This run uses the ASAP7 PDK with modified .lib files. The gates' delay, capacitance and power values were changed, so the results differ from those of the original ASAP7. The other PDK files (.lef, .gds, wire RC) are unchanged.

## config.mk

```make
export PLATFORM = asap7
export DESIGN_NAME = regfile_init
export DESIGN_NICKNAME = d
export VERILOG_FILES = /design/src/rtl/regfile_init.sv
export SDC_FILE = /design/constraint.sdc
export NUM_CORES = 1
export LEC_CHECK = 0
export BC_NLDM_LIB_FILES = /design/modified/asap7sc7p5t_AO_RVT_FF_nldm_211120.lib /design/modified/asap7sc7p5t_INVBUF_RVT_FF_nldm_220122.lib /design/modified/asap7sc7p5t_OA_RVT_FF_nldm_211120.lib /design/modified/asap7sc7p5t_SIMPLE_RVT_FF_nldm_211120.lib /design/modified/asap7sc7p5t_SEQ_RVT_FF_nldm_220123.lib
export BUFFER_PORTS_ARGS = -buffer_cell BUFx2_ASAP7_75t_R
export CORE_UTILIZATION = 40
export CORNER = BC
export DETAILED_ROUTE_END_ITERATION = 8
export PLACE_DENSITY = 0.55
export SLEW_MARGIN = 10
export SYNTH_ARGS = -nofsm -noshare
export SYNTH_HDL_FRONTEND = slang
export SYNTH_SLANG_ARGS = --single-unit
```

## constraint.sdc

```tcl
# times in ps, capacitances in fF
create_clock -name clk -period 535 [get_ports clk]
set_clock_uncertainty 20 [all_clocks]
set_input_delay 26.75 -clock clk [delete_from_list [all_inputs] [get_ports clk]]
set_output_delay 26.75 -clock clk [all_outputs]
set_load 2 [all_outputs]
```

## src/rtl/regfile_init.sv

```systemverilog
// Multi-port register file that loads its contents from the INIT parameter one
// entry per cycle after reset or on request, then serves two combinational reads.
module regfile_init #(
   parameter int                     WIDTH  = 8,
   parameter int                     DEPTH  = 16,
   parameter logic [DEPTH*WIDTH-1:0] INIT   = '0,
   parameter bit                     BYPASS = 1'b1,
   localparam int                    AW     = $clog2(DEPTH)
) (
   input  logic             clk,
   input  logic             rst_n,
   input  logic             init_req,
   input  logic             we,
   input  logic [AW-1:0]    waddr,
   input  logic [WIDTH-1:0] wdata,
   input  logic [AW-1:0]    raddr_a,
   output logic [WIDTH-1:0] rdata_a,
   input  logic [AW-1:0]    raddr_b,
   output logic [WIDTH-1:0] rdata_b,
   output logic             ready,
   output logic             dbg_state
);

   localparam logic [0:0]    ST_INIT  = 1'b0;
   localparam logic [0:0]    ST_RUN   = 1'b1;
   localparam logic [AW-1:0] PTR_LAST = AW'(DEPTH - 1);

   logic [0:0]       state_q, state_d;
   logic [AW-1:0]    ptr_q, ptr_d;
   logic             ready_q, ready_d;
   logic [WIDTH-1:0] mem_q [DEPTH];
   logic [WIDTH-1:0] init_val;
   logic             user_wr;
   logic             fwd_en;

   always_comb begin
      init_val = INIT[int'(ptr_q)*WIDTH +: WIDTH];
   end

   // A simultaneous init_req cancels the user write and its forwarding.
   always_comb begin
      user_wr = (state_q == ST_RUN) && we && !init_req;
      fwd_en  = (BYPASS != 1'b0) && user_wr;
   end

   always_comb begin
      state_d = state_q;
      ptr_d   = ptr_q;
      ready_d = ready_q;
      case (state_q)
         ST_INIT: begin
            if (ptr_q == PTR_LAST) begin
               state_d = ST_RUN;
               ptr_d   = '0;
               ready_d = 1'b1;
            end else begin
               ptr_d = ptr_q + 1'b1;
            end
         end
         default: begin
            if (init_req) begin
               state_d = ST_INIT;
               ptr_d   = '0;
               ready_d = 1'b0;
            end
         end
      endcase
   end

   always_ff @(posedge clk) begin
      if (!rst_n) begin
         state_q <= ST_INIT;
         ptr_q   <= '0;
         ready_q <= 1'b0;
      end else begin
         state_q <= state_d;
         ptr_q   <= ptr_d;
         ready_q <= ready_d;
      end
   end

   // Storage has no reset of its own; the sweep that follows reset restores it.
   always_ff @(posedge clk) begin
      if (rst_n) begin
         if (state_q == ST_INIT) begin
            mem_q[ptr_q] <= init_val;
         end else if (user_wr) begin
            mem_q[waddr] <= wdata;
         end
      end
   end

   always_comb begin
      rdata_a = '0;
      rdata_b = '0;
      if (rst_n && (state_q == ST_RUN)) begin
         rdata_a = (fwd_en && (raddr_a == waddr)) ? wdata : mem_q[raddr_a];
         rdata_b = (fwd_en && (raddr_b == waddr)) ? wdata : mem_q[raddr_b];
      end
   end

   assign ready     = ready_q;
   assign dbg_state = state_q;

endmodule
```

## asap7_excerpts/config.mk

```make
# Some lines of asap7/config.mk
# The design's config.mk overrides what is set with ?=.
export DONT_USE_CELLS          = *x1p*_ASAP7* *xp*_ASAP7*
export DONT_USE_CELLS          += SDF* ICG*
export IO_PLACER_H             ?= M4
export IO_PLACER_V             ?= M5
export MIN_ROUTING_LAYER       ?= M2
export MIN_CLK_ROUTING_LAYER   ?= M4
export MAX_ROUTING_LAYER       ?= M7
```

## asap7_excerpts/tech.lef

```lef
# Some lines of asap7/lef/asap7_tech_1x_201209.lef
LAYER M1
  TYPE ROUTING ;
  DIRECTION VERTICAL ;
  PITCH 0.036 ;
  WIDTH 0.018 ;
END M1
LAYER M2
  TYPE ROUTING ;
  DIRECTION HORIZONTAL ;
  WIDTH 0.018 ;
  PITCH 0.045 0.036 ;
END M2
LAYER M3
  TYPE ROUTING ;
  DIRECTION VERTICAL ;
  PITCH 0.036 ;
  WIDTH 0.018 ;
END M3
LAYER M4
  TYPE ROUTING ;
  DIRECTION HORIZONTAL ;
  PITCH 0.048 ;
  WIDTH 0.024 ;
END M4
LAYER M5
  TYPE ROUTING ;
  DIRECTION VERTICAL ;
  PITCH 0.048 ;
  WIDTH 0.024 ;
END M5
LAYER M6
  TYPE ROUTING ;
  DIRECTION HORIZONTAL ;
  PITCH 0.064 ;
  WIDTH 0.032 ;
END M6
LAYER M7
  TYPE ROUTING ;
  DIRECTION VERTICAL ;
  PITCH 0.064 ;
  WIDTH 0.032 ;
  TYPE ROUTING ;
  DIRECTION VERTICAL ;
END M7
# Some lines of asap7/lef/asap7sc7p5t_28_R_1x_220121a.lef
SITE asap7sc7p5t
  CLASS CORE ;
  SIZE 0.054 BY 0.270 ;
END asap7sc7p5t
```

## asap7_excerpts/setRC.tcl

```tcl
# Some lines of asap7/setRC.tcl
# kohm/um and fF/um, for estimates until the routed wires are extracted.
set_layer_rc -layer M2 -resistance 4.62311E-02 -capacitance 1.84542E-01
set_layer_rc -layer M3 -resistance 3.63251E-02 -capacitance 1.53955E-01
set_layer_rc -layer M4 -resistance 2.03083E-02 -capacitance 1.89434E-01
set_layer_rc -layer M5 -resistance 1.93005E-02 -capacitance 1.71593E-01
set_layer_rc -layer M6 -resistance 1.18619E-02 -capacitance 1.76146E-01
set_layer_rc -layer M7 -resistance 1.25311E-02 -capacitance 1.47030E-01
set_wire_rc -signal -resistance 3.23151E-02 -capacitance 1.73323E-01
set_wire_rc -clock -resistance 5.13971E-02 -capacitance 1.44549E-01
```

## asap7_excerpts/modified/cells.lib

```liberty
/* Modified .lib (not the original ASAP7 values) */
/* Excerpt of the modified library that the flow read. Cells: for some kinds of gate, the type with
   the most instances after synthesis of the first run. It also covers part of the worst setup path
   after synthesis of the first run. Some of that path's arcs have their delay table, with only the
   index points near the path's slews and loads. Of an arc's conditions, only those that set its
   delay on the path are kept. The other tables are samples, cut to their first index points. All
   files have the units and conditions of the first. Everything else is left out. */
/* /design/modified/asap7sc7p5t_AO_RVT_FF_nldm_211120.lib (modified) */
library (asap7sc7p5t_AO_RVT_FF_nldm_211120) {
  delay_model : table_lookup;
  capacitive_load_unit (1,ff);
  leakage_power_unit : "1pW";
  time_unit : "1ps";
  voltage_unit : "1V";
  nom_voltage : 0.77;
  lu_table_template (delay_template_7x7_x1) {
    variable_1 : input_net_transition;
    variable_2 : total_output_net_capacitance;
  }
  power_lut_template (power_template_7x7_x1) {
    variable_1 : input_transition_time;
    variable_2 : total_output_net_capacitance;
  }
  cell (AO21x1_ASAP7_75t_R) {
    area : 0.08748;
    leakage_power () {
      value : 44.2882;
    }
    pin (Y) {
      direction : output;
      function : "(A1 * A2) + (B)";
      max_capacitance : 46.08;
      internal_power () {
        related_pin : "B";
        when : "(!A1 * !A2)";
        rise_power (power_template_7x7_x1) {
          index_1 ("5, 10, 20");
          index_2 ("0.72, 1.44, 2.88");
          values ( \
            "0.0772291, 0.0808623, 0.0840131", \
            "0.0735208, 0.0765105, 0.0797717", \
            "0.0713496, 0.0740596, 0.0775037" \
          );
        }
      }
    }
    pin (A1) {
      direction : input;
      capacitance : 0.644808;
      rise_capacitance : 0.644808;
      fall_capacitance : 0.636061;
    }
    pin (A2) {
      direction : input;
      capacitance : 0.65954;
      rise_capacitance : 0.65954;
      fall_capacitance : 0.659361;
    }
    pin (B) {
      direction : input;
      capacitance : 0.659842;
      rise_capacitance : 0.651891;
      fall_capacitance : 0.659842;
    }
  }
  cell (AO32x1_ASAP7_75t_R) {
    area : 0.11664;
    pin (Y) {
      direction : output;
      function : "(A1 * A2 * A3) + (B1 * B2)";
      max_capacitance : 46.08;
      timing () {
        related_pin : "B2";
        timing_sense : positive_unate;
        timing_type : combinational;
        when : "(A1 * A2 * !A3 * B1)";
        cell_fall (delay_template_7x7_x1) {
          index_1 ("10, 20, 40");
          index_2 ("0.72, 1.44");
          values ( \
            "14.5369, 16.1533", \
            "16.578, 18.1812", \
            "20.3919, 21.9928" \
          );
        }
      }
    }
    pin (A1) {
      direction : input;
      capacitance : 0.57817;
      rise_capacitance : 0.573074;
      fall_capacitance : 0.57817;
    }
    pin (A2) {
      direction : input;
      capacitance : 0.488526;
      rise_capacitance : 0.488526;
      fall_capacitance : 0.485044;
    }
    pin (A3) {
      direction : input;
      capacitance : 0.538146;
      rise_capacitance : 0.538146;
      fall_capacitance : 0.534385;
    }
    pin (B1) {
      direction : input;
      capacitance : 0.505345;
      rise_capacitance : 0.504565;
      fall_capacitance : 0.505345;
    }
    pin (B2) {
      direction : input;
      capacitance : 0.460813;
      rise_capacitance : 0.460813;
      fall_capacitance : 0.455473;
    }
  }
}
/* /design/modified/asap7sc7p5t_INVBUF_RVT_FF_nldm_220122.lib (modified) */
library (asap7sc7p5t_INVBUF_RVT_FF_nldm_211120) {
  lu_table_template (delay_template_7x7_x1) {
    variable_1 : input_net_transition;
    variable_2 : total_output_net_capacitance;
  }
  cell (BUFx2_ASAP7_75t_R) {
    area : 0.0729;
    leakage_power () {
      value : 81.7599;
    }
    pin (Y) {
      direction : output;
      function : "A";
      max_capacitance : 92.16;
      timing () {
        related_pin : "A";
        timing_sense : positive_unate;
        timing_type : combinational;
        cell_fall (delay_template_7x7_x1) {
          index_1 ("5, 10, 20");
          index_2 ("1.44, 2.88, 5.76, 11.52");
          values ( \
            "10.7161, 12.4844, 15.5368, 21.0904", \
            "12.0264, 13.7961, 16.825, 22.377", \
            "14.5269, 16.3035, 19.3346, 24.8528" \
          );
        }
      }
    }
    pin (A) {
      direction : input;
      capacitance : 0.536649;
      rise_capacitance : 0.536649;
      fall_capacitance : 0.536337;
    }
  }
  cell (INVx1_ASAP7_75t_R) {
    area : 0.04374;
    leakage_power () {
      value : 17.9389;
    }
    pin (Y) {
      direction : output;
      function : "!A";
      max_capacitance : 46.08;
      timing () {
        related_pin : "A";
        timing_sense : negative_unate;
        timing_type : combinational;
        cell_rise (delay_template_7x7_x1) {
          index_1 ("5, 10");
          index_2 ("0.72, 1.44, 2.88");
          values ( \
            "3.86104, 5.32916, 8.20395", \
            "4.9598, 6.57931, 9.44115" \
          );
        }
      }
    }
    pin (A) {
      direction : input;
      capacitance : 0.74525;
      rise_capacitance : 0.745209;
      fall_capacitance : 0.74525;
    }
  }
}
/* /design/modified/asap7sc7p5t_OA_RVT_FF_nldm_211120.lib (modified) */
library (asap7sc7p5t_OA_RVT_FF_nldm_211120) {
  lu_table_template (delay_template_7x7_x1) {
    variable_1 : input_net_transition;
    variable_2 : total_output_net_capacitance;
  }
  cell (OA211x2_ASAP7_75t_R) {
    area : 0.11664;
    leakage_power () {
      value : 50.5402;
    }
    pin (Y) {
      direction : output;
      function : "(A1 * B * C) + (A2 * B * C)";
      max_capacitance : 92.16;
    }
    pin (A1) {
      direction : input;
      capacitance : 0.579048;
      rise_capacitance : 0.574204;
      fall_capacitance : 0.579048;
    }
    pin (A2) {
      direction : input;
      capacitance : 0.610348;
      rise_capacitance : 0.609972;
      fall_capacitance : 0.610348;
    }
    pin (B) {
      direction : input;
      capacitance : 0.467608;
      rise_capacitance : 0.467608;
      fall_capacitance : 0.460411;
    }
    pin (C) {
      direction : input;
      capacitance : 0.478569;
      rise_capacitance : 0.478569;
      fall_capacitance : 0.469882;
    }
  }
  cell (OA21x2_ASAP7_75t_R) {
    area : 0.10206;
    pin (Y) {
      direction : output;
      function : "(A1 * B) + (A2 * B)";
      max_capacitance : 92.16;
      timing () {
        related_pin : "A2";
        timing_sense : positive_unate;
        timing_type : combinational;
        cell_fall (delay_template_7x7_x1) {
          index_1 ("5, 10");
          index_2 ("1.44, 2.88");
          values ( \
            "10.6412, 12.2068", \
            "11.5214, 13.0548" \
          );
        }
      }
    }
    pin (A1) {
      direction : input;
      capacitance : 0.661642;
      rise_capacitance : 0.652828;
      fall_capacitance : 0.661642;
    }
    pin (A2) {
      direction : input;
      capacitance : 0.693884;
      rise_capacitance : 0.693884;
      fall_capacitance : 0.69381;
    }
    pin (B) {
      direction : input;
      capacitance : 0.680863;
      rise_capacitance : 0.680863;
      fall_capacitance : 0.6733;
    }
  }
}
/* /design/modified/asap7sc7p5t_SIMPLE_RVT_FF_nldm_211120.lib (modified) */
library (asap7sc7p5t_SIMPLE_RVT_FF_nldm_250407) {
  lu_table_template (delay_template_7x7) {
    variable_1 : input_net_transition;
    variable_2 : total_output_net_capacitance;
  }
  power_lut_template (power_template_7x7) {
    variable_1 : input_transition_time;
    variable_2 : total_output_net_capacitance;
  }
  cell (AND3x1_ASAP7_75t_R) {
    area : 0.08748;
    cell_leakage_power : 60.6134;
    leakage_power () {
      value : 60.6134;
    }
    pin (Y) {
      direction : output;
      function : "(A * B * C)";
      max_capacitance : 46.08;
      timing () {
        related_pin : "A";
        timing_sense : positive_unate;
        timing_type : combinational;
        cell_rise (delay_template_7x7) {
          index_1 ("5, 10");
          index_2 ("0.72, 1.44, 2.88");
          values ( \
            "13.9499, 16.2171, 20.0886", \
            "15.062, 17.3167, 21.1821" \
          );
        }
      }
      internal_power () {
        related_pin : "C";
        rise_power (power_template_7x7) {
          index_1 ("5, 10");
          index_2 ("0.72, 1.44, 2.88");
          values ( \
            "0.380231, 0.390557, 0.403017", \
            "0.369019, 0.379234, 0.391733" \
          );
        }
      }
    }
    pin (A) {
      direction : input;
      capacitance : 0.75132;
      rise_capacitance : 0.750285;
      fall_capacitance : 0.75132;
    }
    pin (B) {
      direction : input;
      capacitance : 0.704314;
      rise_capacitance : 0.704314;
      fall_capacitance : 0.691467;
    }
    pin (C) {
      direction : input;
      capacitance : 0.74223;
      rise_capacitance : 0.74223;
      fall_capacitance : 0.7285;
    }
  }
  cell (NAND2x1_ASAP7_75t_R) {
    area : 0.08748;
    cell_leakage_power : 55.4973;
    leakage_power () {
      value : 55.4973;
    }
    pin (Y) {
      direction : output;
      function : "(!A) + (!B)";
      max_capacitance : 46.08;
      timing () {
        related_pin : "A";
        timing_sense : negative_unate;
        timing_type : combinational;
        cell_rise (delay_template_7x7) {
          index_1 ("5, 10");
          index_2 ("0.72, 1.44");
          values ( \
            "6.97945, 8.78148", \
            "8.45458, 10.2674" \
          );
        }
      }
    }
    pin (A) {
      direction : input;
      capacitance : 1.12214;
      rise_capacitance : 1.12214;
      fall_capacitance : 1.08712;
    }
    pin (B) {
      direction : input;
      capacitance : 1.12377;
      rise_capacitance : 1.1221;
      fall_capacitance : 1.12377;
    }
  }
  cell (NOR2x1_ASAP7_75t_R) {
    area : 0.08748;
    cell_leakage_power : 36.2396;
    leakage_power () {
      value : 36.2396;
    }
    pin (Y) {
      direction : output;
      function : "(!A * !B)";
      max_capacitance : 46.08;
      timing () {
        related_pin : "A";
        timing_sense : negative_unate;
        timing_type : combinational;
        cell_rise (delay_template_7x7) {
          index_1 ("10, 20");
          index_2 ("5.76, 11.52");
          values ( \
            "20.1774, 34.1864", \
            "22.5093, 36.5513" \
          );
        }
      }
    }
    pin (A) {
      direction : input;
      capacitance : 0.882446;
      rise_capacitance : 0.852728;
      fall_capacitance : 0.882446;
    }
    pin (B) {
      direction : input;
      capacitance : 0.894394;
      rise_capacitance : 0.894394;
      fall_capacitance : 0.892806;
    }
  }
  cell (OR3x1_ASAP7_75t_R) {
    area : 0.08748;
    cell_leakage_power : 56.0612;
    leakage_power () {
      value : 56.0612;
    }
    pin (Y) {
      direction : output;
      function : "(A) + (B) + (C)";
      max_capacitance : 46.08;
      timing () {
        related_pin : "A";
        timing_sense : positive_unate;
        timing_type : combinational;
        cell_rise (delay_template_7x7) {
          index_1 ("5, 10");
          index_2 ("0.72, 1.44, 2.88");
          values ( \
            "6.98987, 8.44627, 11.1761", \
            "7.97454, 9.43278, 12.1678" \
          );
        }
      }
    }
    pin (A) {
      direction : input;
      capacitance : 0.77136;
      rise_capacitance : 0.77136;
      fall_capacitance : 0.769911;
    }
    pin (B) {
      direction : input;
      capacitance : 0.723561;
      rise_capacitance : 0.709723;
      fall_capacitance : 0.723561;
    }
    pin (C) {
      direction : input;
      capacitance : 0.762596;
      rise_capacitance : 0.747132;
      fall_capacitance : 0.762596;
    }
  }
  cell (XOR2x2_ASAP7_75t_R) {
    area : 0.16038;
    cell_leakage_power : 137.216;
    leakage_power () {
      value : 137.216;
    }
    pin (Y) {
      direction : output;
      function : "(A * !B) + (!A * B)";
      max_capacitance : 92.16;
      timing () {
        related_pin : "A";
        timing_sense : non_unate;
        timing_type : combinational;
        cell_rise (delay_template_7x7) {
          index_1 ("5, 10");
          index_2 ("1.44, 2.88");
          values ( \
            "23.9403, 26.6197", \
            "25.461, 28.1447" \
          );
        }
      }
    }
    pin (A) {
      direction : input;
      capacitance : 0.955993;
      rise_capacitance : 0.88197;
      fall_capacitance : 0.955993;
    }
    pin (B) {
      direction : input;
      capacitance : 1.03847;
      rise_capacitance : 1.03847;
      fall_capacitance : 1.03219;
    }
  }
}
/* /design/modified/asap7sc7p5t_SEQ_RVT_FF_nldm_220123.lib (modified) */
library (asap7sc7p5t_SEQ_RVT_FF_nldm_220123) {
  lu_table_template (delay_template_7x7) {
    variable_1 : input_net_transition;
    variable_2 : total_output_net_capacitance;
  }
  power_lut_template (passive_power_template_7x1) {
    variable_1 : input_transition_time;
  }
  cell (DFFHQNx1_ASAP7_75t_R) {
    area : 0.2916;
    leakage_power () {
      value : 120.558;
    }
    pin (QN) {
      direction : output;
      function : "IQN";
      max_capacitance : 46.08;
      timing () {
        related_pin : "CLK";
        timing_sense : non_unate;
        timing_type : rising_edge;
        cell_rise (delay_template_7x7) {
          index_1 ("5, 10, 20");
          index_2 ("0.72, 1.44");
          values ( \
            "31.7296, 34.861", \
            "33.2081, 36.3021", \
            "35.6182, 38.7515" \
          );
        }
      }
    }
    pin (CLK) {
      direction : input;
      capacitance : 0.579431;
      rise_capacitance : 0.574368;
      fall_capacitance : 0.579431;
      internal_power () {
        when : "(!D * !QN)";
        fall_power (passive_power_template_7x1) {
          index_1 ("5, 10, 20");
          values ( \
            "0.46716, 0.463389, 0.460033" \
          );
        }
      }
    }
    pin (D) {
      direction : input;
      capacitance : 0.689698;
      rise_capacitance : 0.689698;
      fall_capacitance : 0.687374;
    }
    ff (IQN,IQNN) {
      clocked_on : "CLK";
      next_state : "!D";
    }
  }
}
```

# results with the modified .lib
Word level (Yosys, flattened, before mapping):

Memories as Yosys holds them, arrays and structs flattened.
Index checks and enable logic that the tools add are counted.

* bits in registers: 6
* bits in latches: 0
* RAM bits: 128
* bits in read-only memories: 0
* input bits: 24
* output and inout bits: 18
* word-level logic and storage cells: 42
* memories kept: 1

* add/subtract/negate cells: 1
* multipliers: 0
* divide/modulo/power cells: 0
* magnitude comparators: 0
* equal/unequal tests: 4
* shift-type cells: 1
* mux-type cells: 23
* bitwise operators: 0
* reduce and logical (&&, ||, !) cells: 9

Memory list
* mem_q: words 16, bits a word 8, rd ports 2, clocked after Yosys merged registers in 0, write ports 1, RTL line 31 `logic [WIDTH-1:0] mem_q [DEPTH];`

Operator list (number)
* $shiftx 128x8->8 const A: 1
* $mux 8: 5
* $mux 4: 4
* $mux 1: 14
* $eq 4x4->1: 2
* $reduce_or 8->1: 1
* $logic_and 1x1->1: 5
* $add 4x1->4 const B: 1
* $eq 4x4->1 const B: 1
* $ne 2x2->1 const B: 1
* $reduce_and 2->1: 1
* $reduce_bool 2->1: 1
* $logic_not 1->1: 1

Depth between registers and ports, before layout:

Gate-level depths: netlist of the first run.

* depth in word-level cells: 8
* mapped depth: 8
* depth with buffers taken out: 5

Least setup slack after synthesis of the first run:

Ideal clock, no wire load.

* path kind: in2out
* from: input raddr_a[1]
* to: output rdata_a[0]
* arrival time: 144.3 ps
* required time: 488.2 ps
* slack: 343.9 ps
* stages on the path: 7
* path buffers: 3
* path through: BUFx2 -> BUFx2 -> BUFx2 -> NOR2x1 -> AOI221x1 -> AO32x1 -> OA21x2

* longest elaborated chain between the ends: 4
* elaborated cells between the ends (all ways): 5
* those cells by class: eq/ne: 1; mux: 2; reduce/logical: 1; memory: 1

RTL lines
* start: declaration: RTL line 16 `input logic [AW-1:0] raddr_a,`
* parallel branches: the longest is 2 deep, another holds $mem_v2 16x8
* $mux 8 *: RTL line 97 `rdata_a = (fwd_en && (raddr_a == waddr)) ? wdata : mem_q[raddr_a];`
* $mux 8 *: RTL line 96 `if (rst_n && (state_q == ST_RUN)) begin`
* end: declaration: RTL line 17 `output logic [WIDTH-1:0] rdata_a,`

Mark *: on every way between the ends.

Worst setup path in the final report of the first run:

* from: input raddr_b[0]
* to: output rdata_b[5]

* longest elaborated chain between the ends: 4
* elaborated cells between the ends (all ways): 5
* those cells by class: eq/ne: 1; mux: 2; reduce/logical: 1; memory: 1

RTL lines
* start: declaration: RTL line 18 `input logic [AW-1:0] raddr_b,`
* parallel branches: the longest is 2 deep, another holds $mem_v2 16x8
* $mux 8 *: RTL line 98 `rdata_b = (fwd_en && (raddr_b == waddr)) ? wdata : mem_q[raddr_b];`
* $mux 8 *: RTL line 96
* end: declaration: RTL line 19 `output logic [WIDTH-1:0] rdata_b,`

Marked as above.

Use of the excerpt's cells after synthesis of the first run:

Instances and area
* DFFHQNx1: number 134, total area 39.074 sq um
* AO21x1: number 119, total area 10.410 sq um
* AND3x1: number 114, total area 9.973 sq um
* NAND2x1: number 111, total area 9.710 sq um
* OA211x2: number 85, total area 9.914 sq um
* INVx1: number 80, total area 3.499 sq um
* BUFx2: number 64, total area 4.666 sq um
* OR3x1: number 50, total area 4.374 sq um
* OA21x2: number 40, total area 4.082 sq um
* AO32x1: number 15, total area 1.750 sq um
* XOR2x2: number 8, total area 1.283 sq um
* NOR2x1: number 6, total area 0.525 sq um
* other types (16): number 198, total area 23.270 sq um
* all cells: number 1024, total area 122.530 sq um

Worst setup path after synthesis of the first run, arc by arc:

Ideal clock, no wire load.

* path kind: in2out
* input arrival: 26.8 ps

Arcs
* BUFx2: timing arc A to Y, edges fall to fall, slew at the input 0.0 ps, output load 2.56 fF, arc delay 10.8 ps, output arrival 37.5 ps
* BUFx2: timing arc A to Y, edges fall to fall, slew at the input 7.7 ps, output load 8.89 fF, arc delay 19.3 ps, output arrival 56.8 ps
* BUFx2: timing arc A to Y, edges fall to fall, slew at the input 19.8 ps, output load 6.38 fF, arc delay 19.9 ps, output arrival 76.7 ps
* NOR2x1: timing arc A to Y, edges fall to rise, slew at the input 15.1 ps, output load 7.94 fF, arc delay 26.7 ps, output arrival 103.3 ps
* AOI221x1: timing arc A1 to Y, edges rise to fall, slew at the input 46.9 ps, output load 0.46 fF, arc delay 14.0 ps, output arrival 117.3 ps
* AO32x1: timing arc B2 to Y, edges fall to fall, slew at the input 15.7 ps, output load 0.69 fF, arc delay 15.6 ps, output arrival 133.0 ps
* OA21x2: timing arc A2 to Y, edges fall to fall, slew at the input 5.6 ps, output load 2.00 fF, arc delay 11.4 ps, output arrival 144.3 ps

* arrival time: 144.3 ps
* required time: 488.2 ps
* slack: 343.9 ps

# results with the modified .lib
==> results of run 1 <==
worst max-delay path, delay by kind of cell:
kind	cells	cell delay (ps)
buf+inv	3	123
compound gates	3	31
simple gates	1	42
power by group through the flow:
stage	Combinational (mW)	Clock, mW	Sequential (mW)
after global placement	0.190	0	0.346
after floorplan	0.170	0	0.338
after detailed placement	0.190	0	0.346
final	0.195	0.466	0.339
after CTS	0.193	0.467	0.339
after global routing	0.203	0.479	0.342
per-layer routing:
layer  wire length, um  part of all wire  vias to the layer above  GRT usage
M7                   0                 0                        -          0
M1                   -                 -                     3644          -
M5                  51             0.014                        0    0.01834
M6                   0                 0                        0          0
M2                1457              0.40                     5528     0.2750
M3                1827              0.50                      604     0.2358
M4                 322             0.088                       38    0.02645
cell families (layout without fill, tap and decap cells):
logic type / count (synthesis) / in the layout / synth area share
compound gates: 364 / 364 / 0.3331
simple gates: 354 / 354 / 0.2555
xor+xnor: 10 / 10 / 0.01309
flops: 134 / 134 / 0.3189
buf+inv: 162 / 180 / 0.07949
cell type report:
class	count	area [um2]
tap	128	3.732
multi-input combinational	728	73.72
fill	1580	170.4
inverter	80	3.499
clock inverter	7	0.5978
clock buffer	24	5.263
sequential	134	39.07
timing repair buffer	69	5.161
state kept, by name, indices dropped and copies added, names as in the netlist:
register / cells
ptr_q: 4
dbg_state: 1
mem_q: 128
ready: 1
cell usage in the layout (no fill, tap or decap):
cell type  count
OA31x2         1
BUFx4          1
AO32x1        15
AO31x2         4
AOI22x1        1
OA211x2       85
AOI211x1       1
OR4x1          5
NOR2x1         6
BUFx2         60
BUFx6f         2
INVx1         80
OR3x1         50
INVx5          3
INVx2          2
BUFx3          9
BUFx16f        5
XNOR2x2        2
BUFx10        16
DFFHQNx1     134
AO21x1       119
OR2x2          3
INVx4          2
NOR3x1         2
OAI22x1        6
AOI221x1      18
NOR2x2         1
OA21x2        40
AOI21x1       73
AND3x1       114
OAI21x1        1
XOR2x2         8
NAND2x1      111
AND4x1         4
AND2x2        58
how the worst max path moves through the flow:
| stage | start | endpoint | slack, ps | cells after the start |
|---|---|---|---|---|
| 2_1_floorplan | raddr_a[1] | rdata_a[0] | 344 | 7 |
| 3_3_place_gp | dbg_state | mem_q[3][4] | 237 | 5 |
| 3_5_place_dp | dbg_state | mem_q[3][5] | 234 | 5 |
| 4_1_cts | dbg_state | mem_q[6][7] | 236 | 5 |
| 5_1_grt | dbg_state | mem_q[6][5] | 223 | 5 |
| 6_report | raddr_b[0] | rdata_b[5] | 226 | 7 |
timing repair:
item	4_1_cts	5_1_grt
setup buffers	0	0
endpoints found under the hold margin	42	0
hold buffers	19	0
through the flow:
stage,power (mW),util,hold WS [ps]
finish,0.9997,0.4348,2.096
floorplan,0.5078,-,12.64
global route,1.024,0.4348,0.5706
global placement,0.5359,0.4107,14.18
CTS,0.9999,0.4348,0.4371
detailed placement,0.5361,0.4107,14.12
==> reports/qor.txt, run 1 <==
Req. time, crit path: 488 ps
Vias in the first global route: 8447
Mapped Cells: 1024
Syn Area/Cell: 0.1197 um2
RSZ-0062 raised after global routing: no
Design area: 131.0 um2
Setup Slack @ Placement: 234.4 ps
Share of layout cells above drive strength 1: 0.2898
Seq/Total Area, Yosys: 0.3189
Most common cell in the synthesized netlist: DFFHQNx1
Die height: 19.50 um
IO Port Bufs: 41
Crit-path max FO: 52
R2R depth: 5
Via density: 8.388
Syn_nets: 1048
HP Start: wdata[0]
Sw Ratio: 0.3465
Setup TNS: 0 ps
Worst Hold Path EP: mem_q[7][0]
R2R Path End: mem_q[3][3]
Cell taking the most area after synthesis: DFFHQNx1
P_leak: 63.05 nW
Internal power: 0.6533 mW
NetSw: 0.3464 mW
CP Class: in2out
CTS sink cnt: 134
Reg power frac: 0.339
Diode count: 0
Drt pass-1 iters: 4
Max Root-Sink Buffers: 2
P&R area growth vs syn: 6.949%
Fmax: 3234 MHz
List of most frequent post-synthesis cells: 134 x DFFHQNx1, 119 x AO21x1, 114 x AND3x1
HPWL Detailed: 2379 um
Yosys cell types: 28
Clock Power Share: 0.466
Worst skew pair latency: 49 ps
Actual slew at the worst max-slew pin: 212.1 ps
Routability congestion estimate: 0.5835
R2R Path Start: dbg_state
Inst Count DP: 1120
HP Class: in2reg
Flops & latches, synth: 134
Cts bufs inserted: 17
GRT overflow: 0
PwrDens: 7629 mW/mm2
Post_cts resized: 0
Arrival time worst endpoint: 262 ps
CTS root buffer: BUFx4
Die area: 380.3 um2
Worst Setup End Kind: output pin
GR Util All Layers: 0.1149
Layout Nets: 1054
Area after DPL: 123.8 um2
CP Launch Type: input pin
Worst reg-to-reg setup slack: 228 ps
Fin crit share: 0.5780
Ys async rst share: 0
Setup-failing EPs final: 0
Core Rows: 64
Width of the die: 19.50 um
Syn. warnings: 1
Hold Vio Cnt, Final: 0
Critical path's slowest cell: INVx1
Synth area leaders: DFFHQNx1 32%, AO21x1 8.5%, AND3x1 8.1%
Htree depth: 4
WL/cell: 3.126 um
Final antenna-violating net count: 0
Max-Cap Viols: 0
Crit path cell chain: BUFx2, INVx1, NAND2x1, OAI22x1, OA21x2, OA21x2, BUFx2
Routed vias: 9814
Initial Util: 0.4065
Final worst slack: 225.8 ps
Primary FF master, synth: DFFHQNx1
Largest net degree at the start of global routing: 53
Status: completed
Core area: 301.4 um2
WL final: 3658 um
DRC: 0
Worst IR Drop VDD: 2.665 mV
Slowest cell delay on critical path: 71 ps
Starting DRC count in detailed routing: 245
Cell depth of the worst hold path: 4
Global-route wire length before repair: 5286 um
Rel. slew slack: 0.3372
Final cell count without fillers: 1170
Fin. max-slew vios: 0
I/O pin count: 42
Worst-path clk slew: 13 ps
CTS tree: built
Post-synth design cell area: 122.5 um2
Combinational Power Share: 0.195
Final critical-path required period: 309.2 ps
Synth top area share: 0.3189
Power figures use the tool's default switching activity.
==> run 2, diff against run 1 <==
==> constraint.sdc (replaced) <==
# times in ps, capacitances in fF
create_clock -name clk -period 323 [get_ports clk]
set_clock_uncertainty 20 [all_clocks]
set_input_delay 16.15 -clock clk [delete_from_list [all_inputs] [get_ports clk]]
set_output_delay 16.15 -clock clk [all_outputs]
set_load 2 [all_outputs]
# results with the modified .lib
==> reports/qor.txt, run 2 (synthesis gave the netlist of run 1 again) <==
Status: completed
Arrival time worst endpoint: 214 ps (-48 ps)
Number of flip-flops in the largest register: 128 (unchanged)
Starting DRC count in detailed routing: 220 (-10%)
R2R Path Start: dbg_state
Max-Cap Viols: 0 (unchanged)
Cts bufs inserted: 17 (unchanged)
Drt pass-1 iters: 4 (unchanged)
Req. time, crit path: 287 ps (-201 ps)
Fin. max-slew vios: 0 (unchanged)
Rel. slew slack: 0.6443 (+0.3071)
Setup TNS: 0 ps (unchanged)
Setup-failing EPs final: 0 (unchanged)
Area after DPL: 125.9 um2 (+1.7%)
Core Rows: 64 (unchanged)
Fin crit share: 0.7748
Max Root-Sink Buffers: 2 (unchanged)
Tot Pwr: 1.538 mW (+54%)
GR Util All Layers: 0.1126 (-0.002302)
Final antenna-violating net count: 0 (unchanged)
HP Start: wdata[1]
Htree depth: 4 (unchanged)
WL final: 3580 um (-2.1%)
Util after Layout: 0.4404 (+0.005563)
P_leak: 64.14 nW (+1.7%)
Worst-path clk slew: 11 ps (-2 ps)
Global-route wire length before repair: 5187 um (-1.9%)
DRC: 0 (unchanged)
CTS tree: built
Routability congestion estimate: 0.5915 (+1.4%)
Final critical-path required period: 250.3 ps
Commonest non-fill, non-tap cell in the layout: DFFHQNx1
WL/cell: 2.978 um (-4.7%)
IO Port Bufs: 41 (unchanged)
CP Launch Type: register
Final worst slack: 72.74 ps (-153.0 ps)
Diode count: 0 (unchanged)
Actual slew at the worst max-slew pin: 113.8 ps (-98.27 ps)
Die area: 380.3 um2 (unchanged)
HP Class: in2reg
CP Class: reg2out
Crit path launch: dbg_state
Hold Vio Cnt, Final: 0 (unchanged)
Initial Util: 0.4065 (unchanged)
PwrDens: 11590 mW/mm2 (+52%)
CTS sink cnt: 134 (unchanged)
Die height: 19.50 um (unchanged)
Postcts setup bufs: 0 (unchanged)
Worst Setup End Kind: output pin
CTS root buffer: BUFx4
Share of layout cells above drive strength 1: 0.3110 (+0.02116)
Vias in the first global route: 8674 (+2.7%)
Crit-path max FO: 8 (-85%)
GRT overflow: 0 (unchanged)
I/O pin count: 42 (unchanged)
Commonest non-fill, non-tap cells in the layout: 134 x DFFHQNx1, 119 x AO21x1, 114 x AND3x1
RSZ-0062 raised after global routing: no
Top reg by flops: mem_q
Width of the die: 19.50 um (unchanged)
P&R area growth vs syn: 8.318%
Top Registers: mem_q: 128 flops, ptr_q: 4 flops
Routed vias: 9946 (+1.3%)
Worst skew pair latency: 49 ps (about the same)
Setup Slack @ Placement: 92.19 ps (-142.3 ps)
Layout Nets: 1085 (+2.9%)
HPWL Detailed: 2564 um (+7.8%)
Fillers: 1592 (+0.76%)
Core area: 301.4 um2 (unchanged)
Largest net degree at the start of global routing: 39 (-26%)
Design area: 132.7 um2 (+1.3%)
Fmax: 3996 MHz
Via density: 8.275 (-1.4%)
Worst IR Drop VDD: 5.175 mV (+94%)
-- run 2: critical path: stages (launching register included) --
cell and delay (ps):
DFFHQNx1 46, NOR2x2 23, NAND2x1 22, NOR3x1 30, AO21x1 15, OA21x2 11
BUFx2 12
-- run 2: path summary, 6_finish.rpt --
kind,endpoint,cells after the start,slack [ps]
worst max-delay path,rdata_b[6],6,73
worst max register to register,mem_q[15][6],7,90
worst min-delay path,mem_q[7][1],5,3
worst min register to register,mem_q[9][3],1,14
-- run 2: layout make-up --
| type | count | area [um2] | area share |
|---|---|---|---|
| sequential | 134 | 39.07 | 0.2944 |
| inverter | 80 | 3.499 | 0.02636 |
| clock buffer | 18 | 3.470 | 0.02615 |
| clock inverter | 14 | 1.268 | 0.009557 |
| timing repair buffer | 100 | 7.961 | 0.05998 |
| tap | 128 | 3.732 | 0.02812 |
| multi-input combinational | 728 | 73.72 | 0.5554 |
-- run 2: metal layers --
metal,wire (um),track usage,up-vias
M1,-,-,3707
M2,1385,0.2614,5570
M3,1856,0.2441,622
M4,296,0.02012,47
M5,42,0.01557,0
M6,0,0,0
M7,0,0,-
-- run 2: timing repair --
item                                    CTS  global route
gates resized for setup                   0             0
endpoints found under the setup margin    0             0
endpoints found under the hold margin   134             0
hold buffers                             29             0
-- run 2: report_power, final --
group	total, mW	switching (mW)	internal (mW)
combinational	0.332	0.183	0.149
clock	0.645	0.315	0.330
sequential	0.562	0.0893	0.472
total	1.54	0.587	0.951
-- run 2: stage by stage --
stage / instances / hold WS, ps
after global placement: 1141 / 13.67
after floorplan: 1024 / 6.753
after CTS: 1202 / 0.8112
after global routing: 1202 / 1.397
final: 1202 / 2.564
after detailed placement: 1141 / 13.85
==> run 3, diff against run 2 <==
--- a/config.mk
+++ b/config.mk
@@ -10,7 +10,7 @@
 export CORE_UTILIZATION = 40
 export CORNER = BC
 export DETAILED_ROUTE_END_ITERATION = 8
-export PLACE_DENSITY = 0.55
+export PLACE_DENSITY = 0.57
 export SLEW_MARGIN = 10
 export SYNTH_ARGS = -nofsm -noshare
 export SYNTH_HDL_FRONTEND = slang
==> constraint.sdc (replaced) <==
# times in ps, capacitances in fF
create_clock -name clk -period 230 [get_ports clk]
set_clock_uncertainty 20 [all_clocks]
set_input_delay 11.5 -clock clk [delete_from_list [all_inputs] [get_ports clk]]
set_output_delay 11.5 -clock clk [all_outputs]
set_load 2 [all_outputs]
# results with the modified .lib
==> reports/qor.txt, run 3 (synthesis gave the netlist of run 1 again) <==
Internal power: 1.484 mW (+56%)
Tot Pwr: 2.293 mW (+49%)
HPWL Detailed: 2522 um (-1.7%)
Core Rows: 64 (unchanged)
Area after DPL: 127.3 um2 (+1.2%)
Worst skew pair latency: 50 ps (about the same)
Worst reg-to-reg setup slack: 4 ps (-85 ps)
Actual slew at the worst max-slew pin: 105.1 ps (-8.690 ps)
CP Class: reg2reg
NetSw: 0.8085 mW (+38%)
Global-route wire length before repair: 5190 um (about the same)
M3 wire length: 1686 um (-9.2%)
WL/cell: 2.899 um (-2.7%)
Drt pass-1 iters: 6 (+2)
WL M2: 1473 um (+6.4%)
Max Root-Sink Buffers: 2 (unchanged)
Fin crit share: 0.9810
CTS sink cnt: 134 (unchanged)
Setup-failing EPs final: 0 (unchanged)
Final antenna-violating net count: 0 (unchanged)
Initial Util: 0.4065 (unchanged)
GR Util All Layers: 0.1118 (-0.0008498)
Buf+Inv Stages, Crit Path: 2 (+1)
Reg power frac: 0.344 (-0.021)
Commonest non-fill, non-tap cell in the layout: DFFHQNx1
Delay-heaviest family, CP: simple AND/OR/NAND/NOR gates
R2R depth: 7 (unchanged)
Arrival time worst endpoint: 244 ps (+30 ps)
DRC: 0 (unchanged)
Setup Slack @ Placement: 24.49 ps (-67.70 ps)
Worst Setup End Kind: register
Crit-path max FO: 36 (+28)
CP Launch Type: register
Slowest cell delay on critical path: 45 ps (-2 ps)
P&R area growth vs syn: 11.55%
Layout Nets: 1117 (+2.9%)
Clock Power Share: 0.447 (+0.028)
Setup TNS: 0 ps (unchanged)
Hold Vio Cnt, Final: 0 (unchanged)
HP Class: in2reg
Final worst slack: 4.375 ps (-68.36 ps)
Fillers: 1593 (+0.063%)
Worst IR Drop VDD: 6.177 mV (+19%)
Largest net degree at the start of global routing: 66 (+69%)
Worst-path clk slew: 13 ps (+2 ps)
Htree depth: 4 (unchanged)
Req. time, crit path: 248 ps (-39 ps)
Top Registers: mem_q: 128 flops, ptr_q: 4 flops
Diode count: 0 (unchanged)
Core area: 301.4 um2 (unchanged)
Combinational Power Share: 0.209 (-0.007)
R2R Path Start: dbg_state
GRT overflow: 0 (unchanged)
Share of layout cells above drive strength 1: 0.3330 (+0.02204)
WL final: 3575 um (-0.14%)
Routed vias: 10152 (+2.1%)
Final critical-path required period: 225.6 ps
Number of flip-flops in the largest register: 128 (unchanged)
P_leak: 67.90 nW (+5.9%)
Routability congestion estimate: 0.6408 (+8.3%)
Top reg by flops: mem_q
IO Port Bufs: 41 (unchanged)
Die height: 19.50 um (unchanged)
Status: completed
Rel. slew slack: 0.6714 (+0.02716)
Fin. max-slew vios: 0 (unchanged)
Starting DRC count in detailed routing: 336 (+53%)
R2R Path End: mem_q[14][4]
RSZ-0062 raised after global routing: no
Crit path cell chain: NOR2x2, BUFx3, AND4x1, AOI211x1, BUFx6f, NAND2x1, AO21x1
Critical path's slowest cell: DFFHQNx1
Crit path launch: dbg_state
CTS tree: built
Design area: 136.7 um2 (+3.0%)
Cts bufs inserted: 17 (unchanged)
Routed wl M4: 369 um (+25%)
Vias in the first global route: 8675 (+0.012%)
Via density: 8.234 (-0.50%)
Levels on crit path: 7 (+1)
Commonest non-fill, non-tap cells in the layout: 134 x DFFHQNx1, 119 x AO21x1, 114 x AND3x1
PwrDens: 16770 mW/mm2 (+45%)
Width of the die: 19.50 um (unchanged)
Sw Ratio: 0.3526 (-0.02917)
Fmax: 4432 MHz
Critical Path End: mem_q[14][4]
CTS root buffer: BUFx4
I/O pin count: 42 (unchanged)
Die area: 380.3 um2 (unchanged)
Max-Cap Viols: 0 (unchanged)
## run 3: cell count changes in the layout (fill, tap and decap cells not counted), sizes merged
cell	delta
BUF	+38
INV	-7
## run 3: per-stage QoR
stage	hold slack, ps	std cells	util
after CTS	0.2150	1228	0.4520
final	0.4138	1233	0.4535
after detailed placement	11.67	1153	0.4225
after floorplan	2.103	1024	-
after global routing	0.1793	1233	0.4535
after global placement	11.06	1153	0.4225
## run 3: repair_timing
action	CTS	global route
pin swaps	0	1
gates resized for setup	2	1
setup buffers	0	5
endpoints found under the setup margin	3	16
endpoints found under the hold margin	134	0
hold buffers	44	0
## run 3: area by class of cell
class	count	area (um2)	share of cell area
clock buffer	24	4.826	0.03531
clock inverter	7	0.6853	0.005013
inverter	80	3.499	0.02560
multi-input combinational	728	73.92	0.5408
sequential	134	39.07	0.2859
tap	128	3.732	0.02731
timing repair buffer	132	10.95	0.08011
## run 3: tightest hold or removal path: stages
cell and delay (ps):
BUFx2 8, BUFx2 9, BUFx2 9, BUFx2 10, INVx1 18, NOR2x1 13
## run 3: how the worst min path moves through the flow
stage,from,endpoint,cells after the start
finish,rst_n,ptr_q[3],6
global route,rst_n,ptr_q[1],6
global placement,init_req,ptr_q[0],3
CTS,wdata[2],mem_q[2][2],6
detailed placement,init_req,ptr_q[0],3
floorplan,rst_n,ptr_q[0],2
## run 3: routing by layer
layer	global-route usage	vias to the layer above
M7	0	-
M6	0	0
M5	0.01845	2
M4	0.02655	46
M3	0.2175	669
M2	0.2801	5666
M1	-	3769
## run 3: power groups by stage
| stage | combinational (mW) | sequential, mW | clock (mW) |
|---|---|---|---|
| global route | 0.497 | 0.796 | 1.05 |
| floorplan | 0.394 | 0.787 | 0 |
| finish | 0.479 | 0.789 | 1.02 |
| detailed placement | 0.461 | 0.805 | 0 |
| CTS | 0.476 | 0.790 | 1.03 |
| global placement | 0.458 | 0.805 | 0 |
